<file path="config.mk">
export PLATFORM = asap7
export DESIGN_NAME = lzw_dictionary_arbiter
export DESIGN_NICKNAME = d
export VERILOG_FILES = /design/src/rtl/lzw_dictionary_arbiter_pkg.sv /design/src/rtl/lzw_dict_wr_fifo.sv /design/src/rtl/lzw_dictionary_arbiter.sv
export SDC_FILE = /design/constraint.sdc
export NUM_CORES = 1
export LEC_CHECK = 0
export BUFFER_PORTS_ARGS = -buffer_cell BUFx2_ASAP7_75t_R
export CAP_MARGIN = 20
export CELL_PAD_IN_SITES_DETAIL_PLACEMENT = 1
export CELL_PAD_IN_SITES_GLOBAL_PLACEMENT = 1
export CORE_MARGIN = 1
export CORE_UTILIZATION = 44
export CORNER = TC
export DETAILED_ROUTE_END_ITERATION = 16
export GPL_TIMING_DRIVEN = 0
export PLACE_DENSITY_LB_ADDON = 0.1
export SYNTH_ARGS = -nofsm -noshare
export SYNTH_HDL_FRONTEND = slang
export SYNTH_HIERARCHICAL = 1
export SYNTH_MINIMUM_KEEP_SIZE = 0
export SYNTH_SLANG_ARGS = --single-unit
</file>
<file path="constraint.sdc">
# times in ps, capacitances in fF
create_clock -name I_sys_clk -period 550 [get_ports I_sys_clk]
set_clock_uncertainty 5 [all_clocks]
set_input_delay 110 -clock I_sys_clk [delete_from_list [all_inputs] [get_ports I_sys_clk]]
set_output_delay 110 -clock I_sys_clk [all_outputs]
set_load 0.5 [all_outputs]
</file>
<file path="src/rtl/lzw_dictionary_arbiter_pkg.sv">
// Shared constants, state encoding and entry helpers for the LZW dictionary
// arbiter and its pending-write FIFO.
package lzw_dictionary_arbiter_pkg;

  localparam int DICT_DEPTH = 16384;
  localparam int ROOT_NUM   = 256;
  localparam int CODE_W     = 14;
  localparam int BYTE_W     = 8;
  localparam int ENTRY_W    = 23;
  localparam int FIFO_W     = CODE_W + BYTE_W;

  localparam logic [CODE_W-1:0] CODE_ONE   = CODE_W'(1);
  localparam logic [CODE_W-1:0] FIRST_CODE = CODE_W'(ROOT_NUM);
  localparam logic [CODE_W-1:0] LAST_ROOT  = CODE_W'(ROOT_NUM - 1);
  localparam logic [CODE_W-1:0] LAST_CODE  = CODE_W'(DICT_DEPTH - 1);

  typedef enum logic [1:0] {
    ST_INIT  = 2'd0,
    ST_CLEAR = 2'd1,
    ST_RUN   = 2'd2
  } dict_state_e;

  // Root codes map to themselves: valid bit, null prefix, the byte value.
  function automatic logic [ENTRY_W-1:0] root_entry(input logic [BYTE_W-1:0] k);
    return {1'b1, {CODE_W{1'b0}}, k};
  endfunction

  function automatic logic [ENTRY_W-1:0] new_entry(input logic [FIFO_W-1:0] e);
    return {1'b1, e};
  endfunction

endpackage

</file>
<file path="src/rtl/lzw_dict_wr_fifo.sv">
// Pending dictionary-write FIFO: {prefix, byte} entries, show-ahead read,
// synchronous flush. Storage is not reset; only the pointers are.
module lzw_dict_wr_fifo
  import lzw_dictionary_arbiter_pkg::*;
#(
  parameter int DEPTH = 4
) (
  input  logic              I_sys_clk,
  input  logic              I_sys_rst,
  input  logic              flush,
  input  logic              push,
  input  logic [FIFO_W-1:0] push_data,
  input  logic              pop,
  output logic [FIFO_W-1:0] pop_data,
  output logic              full,
  output logic              empty
);

  localparam int AW = (DEPTH > 1) ? $clog2(DEPTH) : 1;
  localparam logic [AW:0] PTR_ONE = (AW + 1)'(1);

  logic [FIFO_W-1:0] mem [DEPTH];
  logic [AW:0]       wr_ptr;
  logic [AW:0]       rd_ptr;
  logic              push_ok;
  logic              pop_ok;

  assign push_ok  = push && !full;
  assign pop_ok   = pop && !empty;
  // Extra MSB on each pointer distinguishes full from empty.
  assign empty    = (wr_ptr == rd_ptr);
  assign full     = (wr_ptr[AW] != rd_ptr[AW]) && (wr_ptr[AW-1:0] == rd_ptr[AW-1:0]);
  assign pop_data = mem[rd_ptr[AW-1:0]];

  always_ff @(posedge I_sys_clk) begin
    if (I_sys_rst || flush) begin
      wr_ptr <= '0;
      rd_ptr <= '0;
    end else begin
      if (push_ok) wr_ptr <= wr_ptr + PTR_ONE;
      if (pop_ok)  rd_ptr <= rd_ptr + PTR_ONE;
    end
  end

  always_ff @(posedge I_sys_clk) begin
    if (push_ok) mem[wr_ptr[AW-1:0]] <= push_data;
  end

endmodule

</file>
<file path="src/rtl/lzw_dictionary_arbiter.sv">
// Arbitrates a single-port LZW dictionary RAM between the init sweep,
// lookup reads (always priority) and queued new-entry writes.
module lzw_dictionary_arbiter
  import lzw_dictionary_arbiter_pkg::*;
#(
  parameter int WR_FIFO_DEPTH = 4
) (
  input  logic               I_sys_clk,
  input  logic               I_sys_rst,
  input  logic               I_state_clr,
  input  logic               I_dict_clr,
  input  logic               I_rd_slot,
  input  logic [CODE_W-1:0]  I_rd_addr,
  output logic [ENTRY_W-1:0] O_rd_dout,
  input  logic               I_wr_valid,
  output logic               O_wr_ready,
  input  logic [CODE_W-1:0]  I_wr_prefix,
  input  logic [BYTE_W-1:0]  I_wr_byte,
  output logic [CODE_W-1:0]  O_ram_addr,
  output logic [ENTRY_W-1:0] O_ram_din,
  output logic               O_ram_wren,
  input  logic [ENTRY_W-1:0] I_ram_dout,
  output logic               O_busy,
  output logic [CODE_W-1:0]  O_next_code,
  output logic               O_dict_full,
  output logic [15:0]        O_drop_cnt
);

  dict_state_e       state_q;
  dict_state_e       state_d;
  logic [CODE_W-1:0] sweep_addr_q;
  logic [CODE_W-1:0] sweep_addr_d;
  logic [CODE_W-1:0] next_code_q;
  logic              dict_full_q;
  logic [15:0]       drop_cnt_q;

  logic              fifo_push;
  logic              fifo_full;
  logic              fifo_empty;
  logic [FIFO_W-1:0] fifo_dout;

  logic              pop_vld_p0;
  logic              wr_vld_p0;
  logic              drop_vld_p0;

  function automatic logic [15:0] sat_inc16(input logic [15:0] v);
    return (v == 16'hFFFF) ? v : v + 16'd1;
  endfunction

  assign O_busy      = (state_q != ST_RUN);
  assign O_wr_ready  = (state_q == ST_RUN) && !fifo_full;
  assign O_next_code = next_code_q;
  assign O_dict_full = dict_full_q;
  assign O_drop_cnt  = drop_cnt_q;
  assign O_rd_dout   = I_ram_dout;

  // An entry offered alongside a dictionary clear belongs to the old dictionary.
  assign fifo_push = I_wr_valid && O_wr_ready && !I_dict_clr;

  lzw_dict_wr_fifo #(
    .DEPTH (WR_FIFO_DEPTH)
  ) u_wr_fifo (
    .I_sys_clk (I_sys_clk),
    .I_sys_rst (I_sys_rst),
    .flush     (I_dict_clr),
    .push      (fifo_push),
    .push_data ({I_wr_prefix, I_wr_byte}),
    .pop       (pop_vld_p0),
    .pop_data  (fifo_dout),
    .full      (fifo_full),
    .empty     (fifo_empty)
  );

  // ---- p0: slot decision, made combinationally from registered state ----
  assign pop_vld_p0  = (state_q == ST_RUN) && !I_rd_slot && !fifo_empty;
  assign wr_vld_p0   = pop_vld_p0 && !dict_full_q;
  assign drop_vld_p0 = pop_vld_p0 && dict_full_q;

  always_comb begin
    state_d      = state_q;
    sweep_addr_d = sweep_addr_q;
    O_ram_addr   = I_rd_addr;
    O_ram_din    = '0;
    O_ram_wren   = 1'b0;
    case (state_q)
      ST_INIT: begin
        O_ram_wren   = 1'b1;
        O_ram_addr   = sweep_addr_q;
        O_ram_din    = root_entry(sweep_addr_q[BYTE_W-1:0]);
        sweep_addr_d = sweep_addr_q + CODE_ONE;
        if (sweep_addr_q == LAST_ROOT) state_d = ST_CLEAR;
      end
      ST_CLEAR: begin
        O_ram_wren   = 1'b1;
        O_ram_addr   = sweep_addr_q;
        sweep_addr_d = sweep_addr_q + CODE_ONE;
        if (sweep_addr_q == LAST_CODE) state_d = ST_RUN;
      end
      ST_RUN: begin
        if (wr_vld_p0) begin
          O_ram_wren = 1'b1;
          O_ram_addr = next_code_q;
          O_ram_din  = new_entry(fifo_dout);
        end
      end
      default: begin
        state_d      = ST_INIT;
        sweep_addr_d = '0;
      end
    endcase
  end

  // ---- p1: registered control state ----
  always_ff @(posedge I_sys_clk) begin
    if (I_sys_rst || I_dict_clr) begin
      state_q      <= ST_INIT;
      sweep_addr_q <= '0;
      next_code_q  <= FIRST_CODE;
      dict_full_q  <= 1'b0;
    end else begin
      state_q      <= state_d;
      sweep_addr_q <= sweep_addr_d;
      // The last code stays visible once written; the full flag stops further writes.
      if (wr_vld_p0) begin
        if (next_code_q == LAST_CODE) dict_full_q <= 1'b1;
        else                          next_code_q <= next_code_q + CODE_ONE;
      end
    end
  end

  always_ff @(posedge I_sys_clk) begin
    if (I_sys_rst || I_state_clr) drop_cnt_q <= 16'd0;
    else if (drop_vld_p0)         drop_cnt_q <= sat_inc16(drop_cnt_q);
  end

endmodule
</file>
# Yosys cells after proc, flatten, opt, wreduce, memory -nomap -nowiden
# Memory sizes are Yosys's and may differ from the RTL's. A register that Yosys moved wholly into a read port is not among the register bits.
# Cells that the tools add are included.
# W data, S select, Z words.
[totals] regBits=53 latchBits=0 ram_bits=88 rom_bits=0 input_bits=65 output_inout_bits=94 word_cells=65 memories=1
[op_classes] n_addsub=5 multipliers=0 div=0 order_cmp=0 eq_ne=12 shifts=0 n_mux=14 bitwise_logic=3 reduce_logical=23
[memory_table] name="u_wr_fifo.mem" depth=4 word_bits=22 read_ports=1 rd_ports_with_merged_regs=1 wr=1 line_no="lzw_dict_wr_fifo.sv:22" source="logic [FIFO_W-1:0] mem [DEPTH];"
[ops] op="$pmux W14 S2" n=2
[ops] op="$pmux W23 S2" n=1
[ops] op="$add A14 B1 Y14 const B" n=2
[ops] op="$eq A14 B14 Y1 const B" n=2
[ops] op="$mux W23" n=1
[ops] op="$add A16 B1 Y16 const B" n=1
[ops] op="$eq A16 B16 Y1 const B" n=1
[ops] op="$eq A14 B8 Y1 const B" n=1
[ops] op="$mux W14" n=1
[ops] op="$logic_and A1 B1 Y1" n=10
[ops] op="$mux W2" n=4
[ops] op="$add A3 B1 Y3 const B" n=2
[ops] op="$ne A2 B2 Y1 const B" n=3
[ops] op="$pmux W2 S3" n=1
[ops] op="$reduce_and A2 Y1" n=3
[ops] op="$logic_not A1 Y1" n=5
[ops] op="$eq A3 B3 Y1" n=1
[ops] op="$mux W1" n=3
[ops] op="$not A1 Y1" n=3
[ops] op="$reduce_and A3 Y1" n=1
[ops] op="$eq A2 B1 Y1 const B" n=1
[ops] op="$eq A2 B2 Y1" n=1
[ops] op="$eq A2 B2 Y1 const B" n=1
[ops] op="$logic_not A2 Y1" n=1
[ops] op="other kinds (4)" n=5

# Depth between registers and ports, before layout
# Gate-level depths: netlist (run 1).
[depth] ltp_word=9 ltp_mapped=11 ltp_nobuf=8

# Hierarchy
# Netlist (run 1), hierarchy kept.
[modules_own_cells] module="lzw_dict_wr_fifo" instances=1 cells_each=533 area_per_inst_um2=68.278 seq_area_each_um2=27.994
[modules_own_cells] module="lzw_dictionary_arbiter" instances=1 cells_each=404 area_per_inst_um2=45.533 seq_area_each_um2=13.705

# Least setup slack after synthesis (run 1)
# Ideal clock, no wire load.
[synth_timing] path_type="reg-to-output" start="register u_wr_fifo.rd_ptr[0]" end="output O_ram_addr[11]" t_arrival_ps=312.8 required_ps=435.0 path_slack_ps=122.2 stages_incl_launch_ff=8 n_path_buf=2 path_cell_list="DFFHQNx1 -> XNOR2x2 -> AND3x1 -> OR5x1 -> BUFx2 -> BUFx2 -> AO21x1 -> OA21x2"
[synth_between] elab_chain_len=6
[synth_lines] element="start, declared" line_no="lzw_dict_wr_fifo.sv:24" source="logic [AW:0] rd_ptr;"
[synth_lines] element="start signal, assigned" line_no="lzw_dict_wr_fifo.sv:41" source="if (pop_ok) rd_ptr <= rd_ptr + PTR_ONE;"
[synth_lines] element="$eq A3 B3 Y1" line_no="lzw_dict_wr_fifo.sv:31" source="assign empty = (wr_ptr == rd_ptr);"
[synth_lines] element="via fifo_empty" line_no="lzw_dictionary_arbiter.sv:39" source="logic fifo_empty;"
[synth_lines] element="$logic_not A1 Y1" line_no="lzw_dictionary_arbiter.sv:75" source="assign pop_vld_p0 = (state_q == ST_RUN) && !I_rd_slot && !fifo_empty;"
[synth_lines] element="$logic_and A1 B1 Y1" line_no="lzw_dictionary_arbiter.sv:75"
[synth_lines] element="$logic_and A1 B1 Y1" line_no="lzw_dictionary_arbiter.sv:76" source="assign wr_vld_p0 = pop_vld_p0 && !dict_full_q;"
[synth_lines] element="$mux W14" line_no="lzw_dictionary_arbiter.sv:100" source="if (wr_vld_p0) begin"
[synth_lines] element="$pmux W14 S2" line_no="lzw_dictionary_arbiter.sv:85" source="case (state_q)"
[synth_lines] element="end, declared" line_no="lzw_dictionary_arbiter.sv:19" source="output logic [CODE_W-1:0] O_ram_addr,"
# The timed path passes the listed nets, and every way through them passes these cells.

# Worst setup path after layout (run 1)
[layout_timing] start="register u_wr_fifo.wr_ptr[1]" end="output O_ram_addr[11]"
[layout_between] elab_chain_len=6
[layout_lines] element="start, declared" line_no="lzw_dict_wr_fifo.sv:23" source="logic [AW:0] wr_ptr;"
[layout_lines] element="start signal, assigned" line_no="lzw_dict_wr_fifo.sv:40" source="if (push_ok) wr_ptr <= wr_ptr + PTR_ONE;"
[layout_lines] element="$eq A3 B3 Y1" line_no="lzw_dict_wr_fifo.sv:31"
[layout_lines] element="via fifo_empty" line_no="lzw_dictionary_arbiter.sv:39"
[layout_lines] element="$logic_not A1 Y1" line_no="lzw_dictionary_arbiter.sv:75"
[layout_lines] element="$logic_and A1 B1 Y1" line_no="lzw_dictionary_arbiter.sv:75"
[layout_lines] element="$logic_and A1 B1 Y1" line_no="lzw_dictionary_arbiter.sv:76"
[layout_lines] element="$mux W14" line_no="lzw_dictionary_arbiter.sv:100"
[layout_lines] element="$pmux W14 S2" line_no="lzw_dictionary_arbiter.sv:85"
# The timed path passes the listed nets, and every way through them passes these cells.

==> results.ini, run 1 <==
[sta]
final.period_utilization_pct = 97.0
min_period_ps = 533
fmax_mhz = 1880
drv_slew = 0
hold_viol = 0
setup_tns_ps = 0
tightestPinTransition_ps = 81.2
finalSetupViolations = 0
slew_headroom_pct = 74.6
rsz0062_at_grt = false

[drt]
drt_iter0_markers = 196
drt-vias-per-instance = 7.35
wl_um = 2950
first_pass_iters = 4
vias = 8987
detail-route-antenna-nets = 0
drc = 0
detail_route.wl_per_cell_um = 2.41

[critical_path]
startpoint_type = flip-flop
required_ps = 435
crit_path_max_incr_delay_ps = 55
crit_top_cell = BUFx6f
slowest_stage = OR5x1
worstPathMaxFanout = 10
crit_family = buffers and inverters
crit_chain = BUFx6f > XNOR2x1 > AND3x2 > OR5x1 > BUFx6f > BUFx3 > AO21x1 > OA21x2 > BUFx2
critPathCaptureType = output port
r2r_cells = 9
r2r_start = state_q[1]$_SDFFE_PP0P_
rr_endpoint = u_wr_fifo/mem[2][19]$_DFFE_PP_
crit_type = flip-flop to output port
critPathArrivalTime_ps = 418
r2r_setup_slack_ps = 158
cp_num_buf_inv = 4

[final_layout]
antennaDiodeCount = 0
area_delta_synth_final_pct = 17.9
nNetsFinal = 1157
n_fill_cell = 1874
drive_gt1_share_pct = 44.4
final_cell_mix = 200 x BUFx2, 141 x DFFHQNx1, 121 x INVx1
final_util_pct = 52.5
final_common_cell = BUFx2

[pwr]
ir_worst_vdd_mv = 2.01
power_density_nw_per_um2 = 4810
leakage_nw = 148
p_total_w = 0.000645

[clock_tree]
cts_buffers = 17
clk_path_buf_depth = 2
clockRootBuffer = BUFx4
clock-sinks = 143
clock_latency_ps = 86
h-tree-depth = 4
clkTransAtPathRegs_ps = 20
hold_buffers = 0
cts_tree = done

[global_routing]
grt_max_degree = 17
grtUsageTotal_pct = 10.9
grt_pass1_vias = 8512
grt_pass1_wl_um = 4480
grt_overflow = 0

[floorplanning]
die_w_um = 18.1
io_pins = 159
die_area_um2 = 327
fp.dieH_um = 18.1
core_um2 = 255
initial_core_util_pct = 44.5
rows = 59

[yosys]
syn_nets = 1002
synth_top_area_cell = DFFHQNx1
synth.area.top_cells = DFFHQNx1 37%, AO21x1 6.4%, NAND2x1 6.2%
synth.top_cell.area_share_pct = 36.6
syn_area_um2 = 114
synth.avg_cell_area_um2 = 0.121
yosysWarnings = 33
ys.flop_type = DFFHQNx1
ys_ff_latch = 143
synthDistinctLibCells = 36
synthesis.instances = 937
ys_seq_area_share_pct = 36.6
synth-async-reset-ratio_pct = 0

[job]
cap_violations = 0

[placement]
dpl.hpwl_um = 2170
gp_congestion = 0.560
port_buffers = 135

[hold_path]
whs_endpoint = u_wr_fifo/mem[0][13]$_DFFE_PP_
hold_path.class = primary input to flip-flop
hp-start = I_wr_prefix[5]
hold_depth = 2

[status]
status = complete, no violations

-- kinds of logic (layout without fill, tap and decap cells) --
| logic type | Yosys count | after routing | synth area share (%) |
|---|---|---|---|
| compound gates | 239 | 239 | 21.6 |
| buf+inv | 210 | 378 | 11.7 |
| simple gates | 321 | 321 | 26.6 |
| xor+xnor | 24 | 24 | 3.47 |
| flops | 143 | 143 | 36.6 |
-- sequential cells by signal (all words and copies together), names as in the netlist, named ones only --
name,cells
u_wr_fifo/mem,88
O_drop_cnt,16
O_next_code,14
sweep_addr_q,14
u_wr_fifo/rd_ptr,3
u_wr_fifo/wr_ptr,3
state_q,2
O_dict_full,1
-- where the power goes --
part	switching, W	internal [W]
combinational	0.0000108	0.0000152
clock	0.000154	0.000154
sequential	0.00000124	0.000310
total	0.000166	0.000479
-- per-layer routing --
metal  up-vias  GRT usage (%)  wire length [um]
M7           -              0                 0
M6           0              0                 0
M5           0           2.69               119
M4         123           3.29               241
M3         496           20.8              1330
M2        4891           26.5              1250
M1        3477              -                 -
-- worst max path at each step --
stage / startpoint / to / slack, ps / depth (start not counted)
3_5_place_dp: u_wr_fifo/rd_ptr[0]$_SDFFE_PP0P_ / O_ram_addr[11] / 72 / 8
3_3_place_gp: u_wr_fifo/rd_ptr[0]$_SDFFE_PP0P_ / O_ram_addr[11] / 75 / 8
2_1_floorplan: u_wr_fifo/rd_ptr[0]$_SDFFE_PP0P_ / O_ram_addr[11] / 122 / 7
6_report: u_wr_fifo/wr_ptr[1]$_SDFFE_PP0P_ / O_ram_addr[11] / 17 / 9
4_1_cts: u_wr_fifo/wr_ptr[1]$_SDFFE_PP0P_ / O_ram_din[15] / 3 / 9
5_1_grt: u_wr_fifo/wr_ptr[1]$_SDFFE_PP0P_ / O_ram_addr[13] / 0.2 / 9
-- per-stage QoR --
| step | hold WS [ps] | cell area, um^2 | worst slack, ps | cells |
|---|---|---|---|---|
| after CTS | 43.7 | 134 | 3.19 | 1223 |
| after floorplan | 50.1 | 114 | 122 | 937 |
| final | 44.2 | 134 | 16.8 | 1223 |
| after global routing | 39.7 | 134 | 0.217 | 1223 |
| after global placement | 52.2 | 127 | 74.8 | 1190 |
| after detailed placement | 53.2 | 127 | 72.1 | 1190 |
-- synthesized netlist by cell type, types with 2 or more instances --
| master | count |
|---|---|
| XNOR2x1 | 5 |
| AND2x2 | 59 |
| BUFx3 | 5 |
| OA21x2 | 59 |
| AO21x2 | 40 |
| BUFx2 | 71 |
| OR3x1 | 18 |
| DFFHQNx1 | 143 |
| OR2x2 | 13 |
| OR4x1 | 14 |
| AO31x2 | 3 |
| AND5x1 | 4 |
| AND4x1 | 68 |
| OAI21x1 | 5 |
| AO21x1 | 83 |
| NAND2x1 | 81 |
| XOR2x2 | 2 |
| BUFx12f | 5 |
| XOR2x1 | 2 |
| OR4x2 | 3 |
| NOR3x1 | 4 |
| OR5x1 | 11 |
| NOR2x1 | 14 |
| BUFx6f | 7 |
| INVx1 | 121 |
| AO32x1 | 9 |
| AOI211x1 | 2 |
| XNOR2x2 | 15 |
| AOI21x1 | 3 |
| OA211x2 | 33 |
| AND3x1 | 30 |
-- cell type report --
cell class | count | area (um^2) | area share, %
Multi-Input combinational cell | 584 | 59.0 | 44.0
Sequential cell | 143 | 41.7 | 31.1
Timing Repair Buffer | 136 | 9.93 | 7.40
Buffer | 88 | 8.09 | 6.03
Inverter | 122 | 5.35 | 3.99
Clock buffer | 18 | 3.57 | 2.66
Tap cell | 118 | 3.44 | 2.56
Clock inverter | 14 | 3.06 | 2.28
-- what timing repair did --
action                     CTS  global route
resized for setup            6             6
cloned                       0             0
pin swaps                    2             1
setup endpoints to repair   34            34
setup buffers                1             0
Power figures use the tool's default switching activity.
==> inputs of run 2 (changes only) <==
SETUP_SLACK_MARGIN = 50.0   (was unset)
clock period = 570 ps   (was 550 ps; I/O delays follow)
==> results.ini, run 2 (synthesized netlist as in run 1, its figures left out) <==
[sta]
drv_slew = 0  ; unchanged
setup_tns_ps = 0  ; unchanged
finalSetupViolations = 0  ; unchanged
slew_headroom_pct = 75.5  ; +0.85 points
rsz0062_at_grt = true
hold_viol = 0  ; unchanged
tightestPinTransition_ps = 78.5  ; -2.71 ps
fmax_mhz = 1960
min_period_ps = 510
final.period_utilization_pct = 89.5

[drt]
drt-vias-per-instance = 7.34  ; about the same
detail-route-antenna-nets = 0  ; unchanged
detail_route.wl_per_cell_um = 2.40  ; -0.19%
drc = 0  ; unchanged
vias = 9122  ; +1.5%
drt_iter0_markers = 162  ; -17%
first_pass_iters = 4  ; unchanged
wl_um = 2990  ; +1.4%

[job]
cap_violations = 0  ; unchanged

[placement]
port_buffers = 135  ; unchanged
gp_congestion = 0.560  ; unchanged
dpl.hpwl_um = 2170  ; unchanged

[critical_path]
crit_type = flip-flop to output port
critPathArrivalTime_ps = 391  ; -27 ps
startpoint_type = flip-flop
critPathCaptureType = output port
worstPathMaxFanout = 5  ; -5
required_ps = 451  ; +16 ps

[floorplanning]
die_w_um = 18.1  ; unchanged
rows = 59  ; unchanged
io_pins = 159  ; unchanged
core_um2 = 255  ; unchanged
fp.dieH_um = 18.1  ; unchanged
initial_core_util_pct = 44.5  ; unchanged
die_area_um2 = 327  ; unchanged

[clock_tree]
clock-sinks = 143  ; unchanged
cts_buffers = 17  ; unchanged
clockRootBuffer = BUFx4
clk_path_buf_depth = 2  ; unchanged
h-tree-depth = 4  ; unchanged
clkTransAtPathRegs_ps = 20  ; about the same
clock_latency_ps = 86  ; about the same
cts_tree = done

[pwr]
ir_worst_vdd_mv = 1.96  ; -2.7%
power_density_nw_per_um2 = 4560  ; -5.1%
leakage_nw = 153  ; +3.7%

[final_layout]
area_delta_synth_final_pct = 19.7
drive_gt1_share_pct = 45.3  ; +0.85 points
final_cell_mix = 197 x BUFx2, 141 x DFFHQNx1, 121 x INVx1
final_common_cell = BUFx2
final_util_pct = 53.3  ; +0.83 points
nNetsFinal = 1176  ; +1.6%
largest_reg_flops = 88  ; unchanged
antennaDiodeCount = 0  ; unchanged

[status]
status = complete, no violations

[global_routing]
grtUsageTotal_pct = 10.9  ; +0.047 points
grt_overflow = 0  ; unchanged
grt_max_degree = 17  ; unchanged
grt_pass1_vias = 8532  ; +0.23%
grt_pass1_wl_um = 4500  ; +0.40%

[hold_path]
hold_path.class = primary input to flip-flop

[run 2: metrics by stage]
step                std cells  worst slack, ps  hold slack (ps)  area [um^2]  power [W]
floorplan                 937              138             50.1          114   0.000323
detailed placement       1190             88.1             53.2          127   0.000336
CTS                      1227             51.9             47.7          134   0.000625
finish                   1242             60.0             49.2          136   0.000622
global placement         1190             90.8             52.2          127   0.000336
global route             1242             48.7             45.4          136   0.000635
[run 2: power breakdown]
part	total (W)	leakage [nW]	internal (W)	switching [W]
sequential	0.000300	31.2	0.000299	0.00000121
clock	0.000297	7.53	0.000148	0.000148
combinational	0.0000251	114	0.0000146	0.0000104
[run 2: per-layer routing]
metal | routed length (um) | track usage [%] | vias to the layer above
M3 | 1360 | 21.0 | 483
M6 | 0 | 0 | 0
M4 | 224 | 3.19 | 132
M1 | - | - | 3518
M7 | 0 | 0 | -
M2 | 1270 | 26.6 | 4989
M5 | 128 | 2.69 | 0
[run 2: path summary, 6_finish.rpt]
path,depth (start not counted),slack (ps),from,endpoint
worst max-delay path,8,60,u_wr_fifo/wr_ptr[2]$_SDFFE_PP0P_,O_ram_addr[11]
worst min-delay path,2,49,I_wr_prefix[5],u_wr_fifo/mem[0][13]$_DFFE_PP_
worst max register to register,11,177,u_wr_fifo/wr_ptr[1]$_SDFFE_PP0P_,u_wr_fifo/mem[0][12]$_DFFE_PP_
worst min register to register,1,53,O_next_code[13]$_SDFFE_PP0P_,O_next_code[13]$_SDFFE_PP0P_
[run 2: worst max-delay path: stages, from the launching register on]
cell and delay [ps]:
DFFHQNx1 64, XNOR2x2 45, AND3x4 32, OR5x1 56, BUFx6f 26, BUFx12f 18
AO21x1 21, OA21x2 24, BUFx3 17
[run 2: final cells by class]
cell class                 instances  area (um^2)
timing repair buffer             155         11.7
clock inverter                    14         3.06
multi-input combinational        584         59.0
clock buffer                      18         3.57
fill                            1885          119
inverter                         122         5.35
tap                              118         3.44
sequential                       143         41.7
buffer                            88         8.35
[run 2: what timing repair did]
action / 4_1_cts / 5_1_grt
gates cloned: 0 / 1
pin swaps: 3 / 9
resized for setup: 11 / 14
endpoints found under the setup margin: 38 / 34
hold endpoints to repair: 0 / 0
setup buffers: 5 / 14
hold buffers: 0 / 0
==> inputs of run 3 (changes only) <==
CORE_UTILIZATION = 30   (was 44)
PLACE_DENSITY_LB_ADDON = 0.3   (was 0.1)
SLEW_MARGIN = 25   (was unset)
==> results.ini, run 3 (synthesized netlist as in run 1, its figures left out) <==
[pwr]
power_density_nw_per_um2 = 4670  ; +2.2%
pwr-share-clk_pct = 48.7  ; +1.0 points
netSwitchingFraction_pct = 24.5  ; -1.2 points
p_int_w = 0.000479  ; +3.7%
power.switching_w = 0.000156  ; -2.7%
leakage_nw = 152  ; -0.83%
power_frac_seq_pct = 47.3  ; -0.9 points
ir_worst_vdd_mv = 2.19  ; +12%
pwr-share-comb_pct = 4.0  ; about the same

[final_layout]
drive_gt1_share_pct = 45.0  ; -0.24 points
final_common_cell = BUFx2
nNetsFinal = 1171  ; -0.43%
largest_reg_flops = 88  ; unchanged
antennaDiodeCount = 0  ; unchanged
final_util_pct = 36.5  ; -17 points
area_delta_synth_final_pct = 19.5
final_cell_mix = 200 x BUFx2, 141 x DFFHQNx1, 121 x INVx1

[job]
cap_violations = 0  ; unchanged

[critical_path]
r2r_setup_slack_ps = 189  ; +12 ps
startpoint_type = flip-flop
critPathArrivalTime_ps = 386  ; -5 ps
worstPathMaxFanout = 10  ; +5
cp_num_buf_inv = 3  ; unchanged
r2r_start = u_wr_fifo/wr_ptr[1]$_SDFFE_PP0P_
startpoint = u_wr_fifo/wr_ptr[2]$_SDFFE_PP0P_
crit_top_cell = BUFx6f
crit_chain = XNOR2x2 > AND3x4 > OR5x1 > BUFx6f > BUFx6f > AO21x1 > OA21x2 > BUFx2
critPathCaptureType = output port
slowest_stage = DFFHQNx1
crit_path_max_incr_delay_ps = 58  ; -6 ps
crit_family = simple AND/OR/NAND/NOR gates
crit_type = flip-flop to output port
required_ps = 451  ; about the same

[floorplanning]
rows = 71  ; +20%
fp.dieH_um = 21.5  ; +19%
io_pins = 159  ; unchanged
core_um2 = 373  ; +46%
die_w_um = 21.5  ; +19%
die_area_um2 = 461  ; +41%
initial_core_util_pct = 30.5  ; -14 points

[clock_tree]
clkTransAtPathRegs_ps = 19  ; about the same
clock-sinks = 143  ; unchanged
clockRootBuffer = BUFx4
clk_path_buf_depth = 2  ; unchanged
cts_buffers = 17  ; unchanged
cts_tree = done
clock_latency_ps = 86  ; about the same
h-tree-depth = 4  ; unchanged

[hold_path]
hp-start = I_wr_prefix[11]
hold_path.class = primary input to flip-flop

[sta]
tightestPinTransition_ps = 80.4  ; +1.86 ps
finalSetupViolations = 0  ; unchanged
rsz0062_at_grt = true
fmax_mhz = 1980  ; +0.91%
hold_slack_ps = 47.8  ; -1.35 ps
setup_slack_ps = 64.6  ; +4.61 ps
min_period_ps = 505  ; -4.61 ps
drv_slew = 0  ; unchanged
hold_viol = 0  ; unchanged
setup_tns_ps = 0  ; unchanged
slew_headroom_pct = 74.9  ; -0.58 points
final.period_utilization_pct = 88.7  ; -0.81 points

[placement]
dpl.hpwl_um = 2340  ; +7.8%
post-place-ws_ps = 86.6  ; -1.54 ps
port_buffers = 135  ; unchanged
gp_congestion = 0.557  ; -0.66%

[drt]
drt_iter0_markers = 267  ; +65%
detail_route.wl_per_cell_um = 2.52  ; +4.9%
first_pass_iters = 3  ; -1
wl_um = 3180  ; +6.5%
drc = 0  ; unchanged
detail-route-antenna-nets = 0  ; unchanged
vias = 8995  ; -1.4%
drt-vias-per-instance = 7.13  ; -2.9%

[global_routing]
grtUsageTotal_pct = 8.20  ; -2.7 points
grt_pass1_wl_um = 4680  ; +4.1%
grt_overflow = 0  ; unchanged
grt_max_degree = 17  ; unchanged
grt_pass1_vias = 8499  ; -0.39%

[status]
status = complete, no violations

run 3: cell count changes in the layout (fill, tap and decap cells not counted), sizes merged:
cell,previous run,this run
INV,129,130
CKINVDC,7,4
BUF,261,258
run 3: worst paths after layout:
kind | endpoint | cells after the start
setup / recovery | O_ram_addr[13] | 8
hold / removal | u_wr_fifo/mem[0][19]$_DFFE_PP_ | 2
setup reg to reg | u_wr_fifo/mem[3][4]$_DFFE_PP_ | 11
hold reg to reg | O_next_code[13]$_SDFFE_PP0P_ | 1
run 3: layout make-up:
cell class	instances	area [um^2]
clock buffers	20	4.13
clock inverters	12	2.20
plain buffers	88	8.30
well taps	142	4.14
flip-flops and latches	143	41.7
inverters	122	5.35
multi-input cells	584	58.9
repair buffers	150	11.2
fillers	2280	237
run 3: routing by layer:
metal,wire length (um),global-route usage (%),up-vias
M7,0,0,-
M6,0,0,0
M5,107,1.92,0
M4,213,2.68,117
M3,1530,16.5,438
M2,1330,18.8,4936
M1,-,-,3504
run 3: power by group through the flow:
stage	sequential [W]	combinational [W]	clock, W
global placement	0.000311	0.0000254	0
finish	0.000300	0.0000253	0.000309
detailed placement	0.000311	0.0000256	0
CTS	0.000300	0.0000257	0.000312
floorplan	0.000311	0.0000128	0
global route	0.000300	0.0000268	0.000322
run 3: stage by stage:
step                cell area (um^2)  instances  power [W]
floorplan                        114        937   0.000323
global placement                 128       1214   0.000336
detailed placement               128       1214   0.000336
CTS                              135       1255   0.000638
global route                     136       1261   0.000648
finish                           136       1261   0.000635
run 3: timing repair:
action	CTS	global route
pin swaps	4	4
endpoints found under the setup margin	38	34
setup buffers	9	6
resized for setup	12	8
hold buffers	0	0
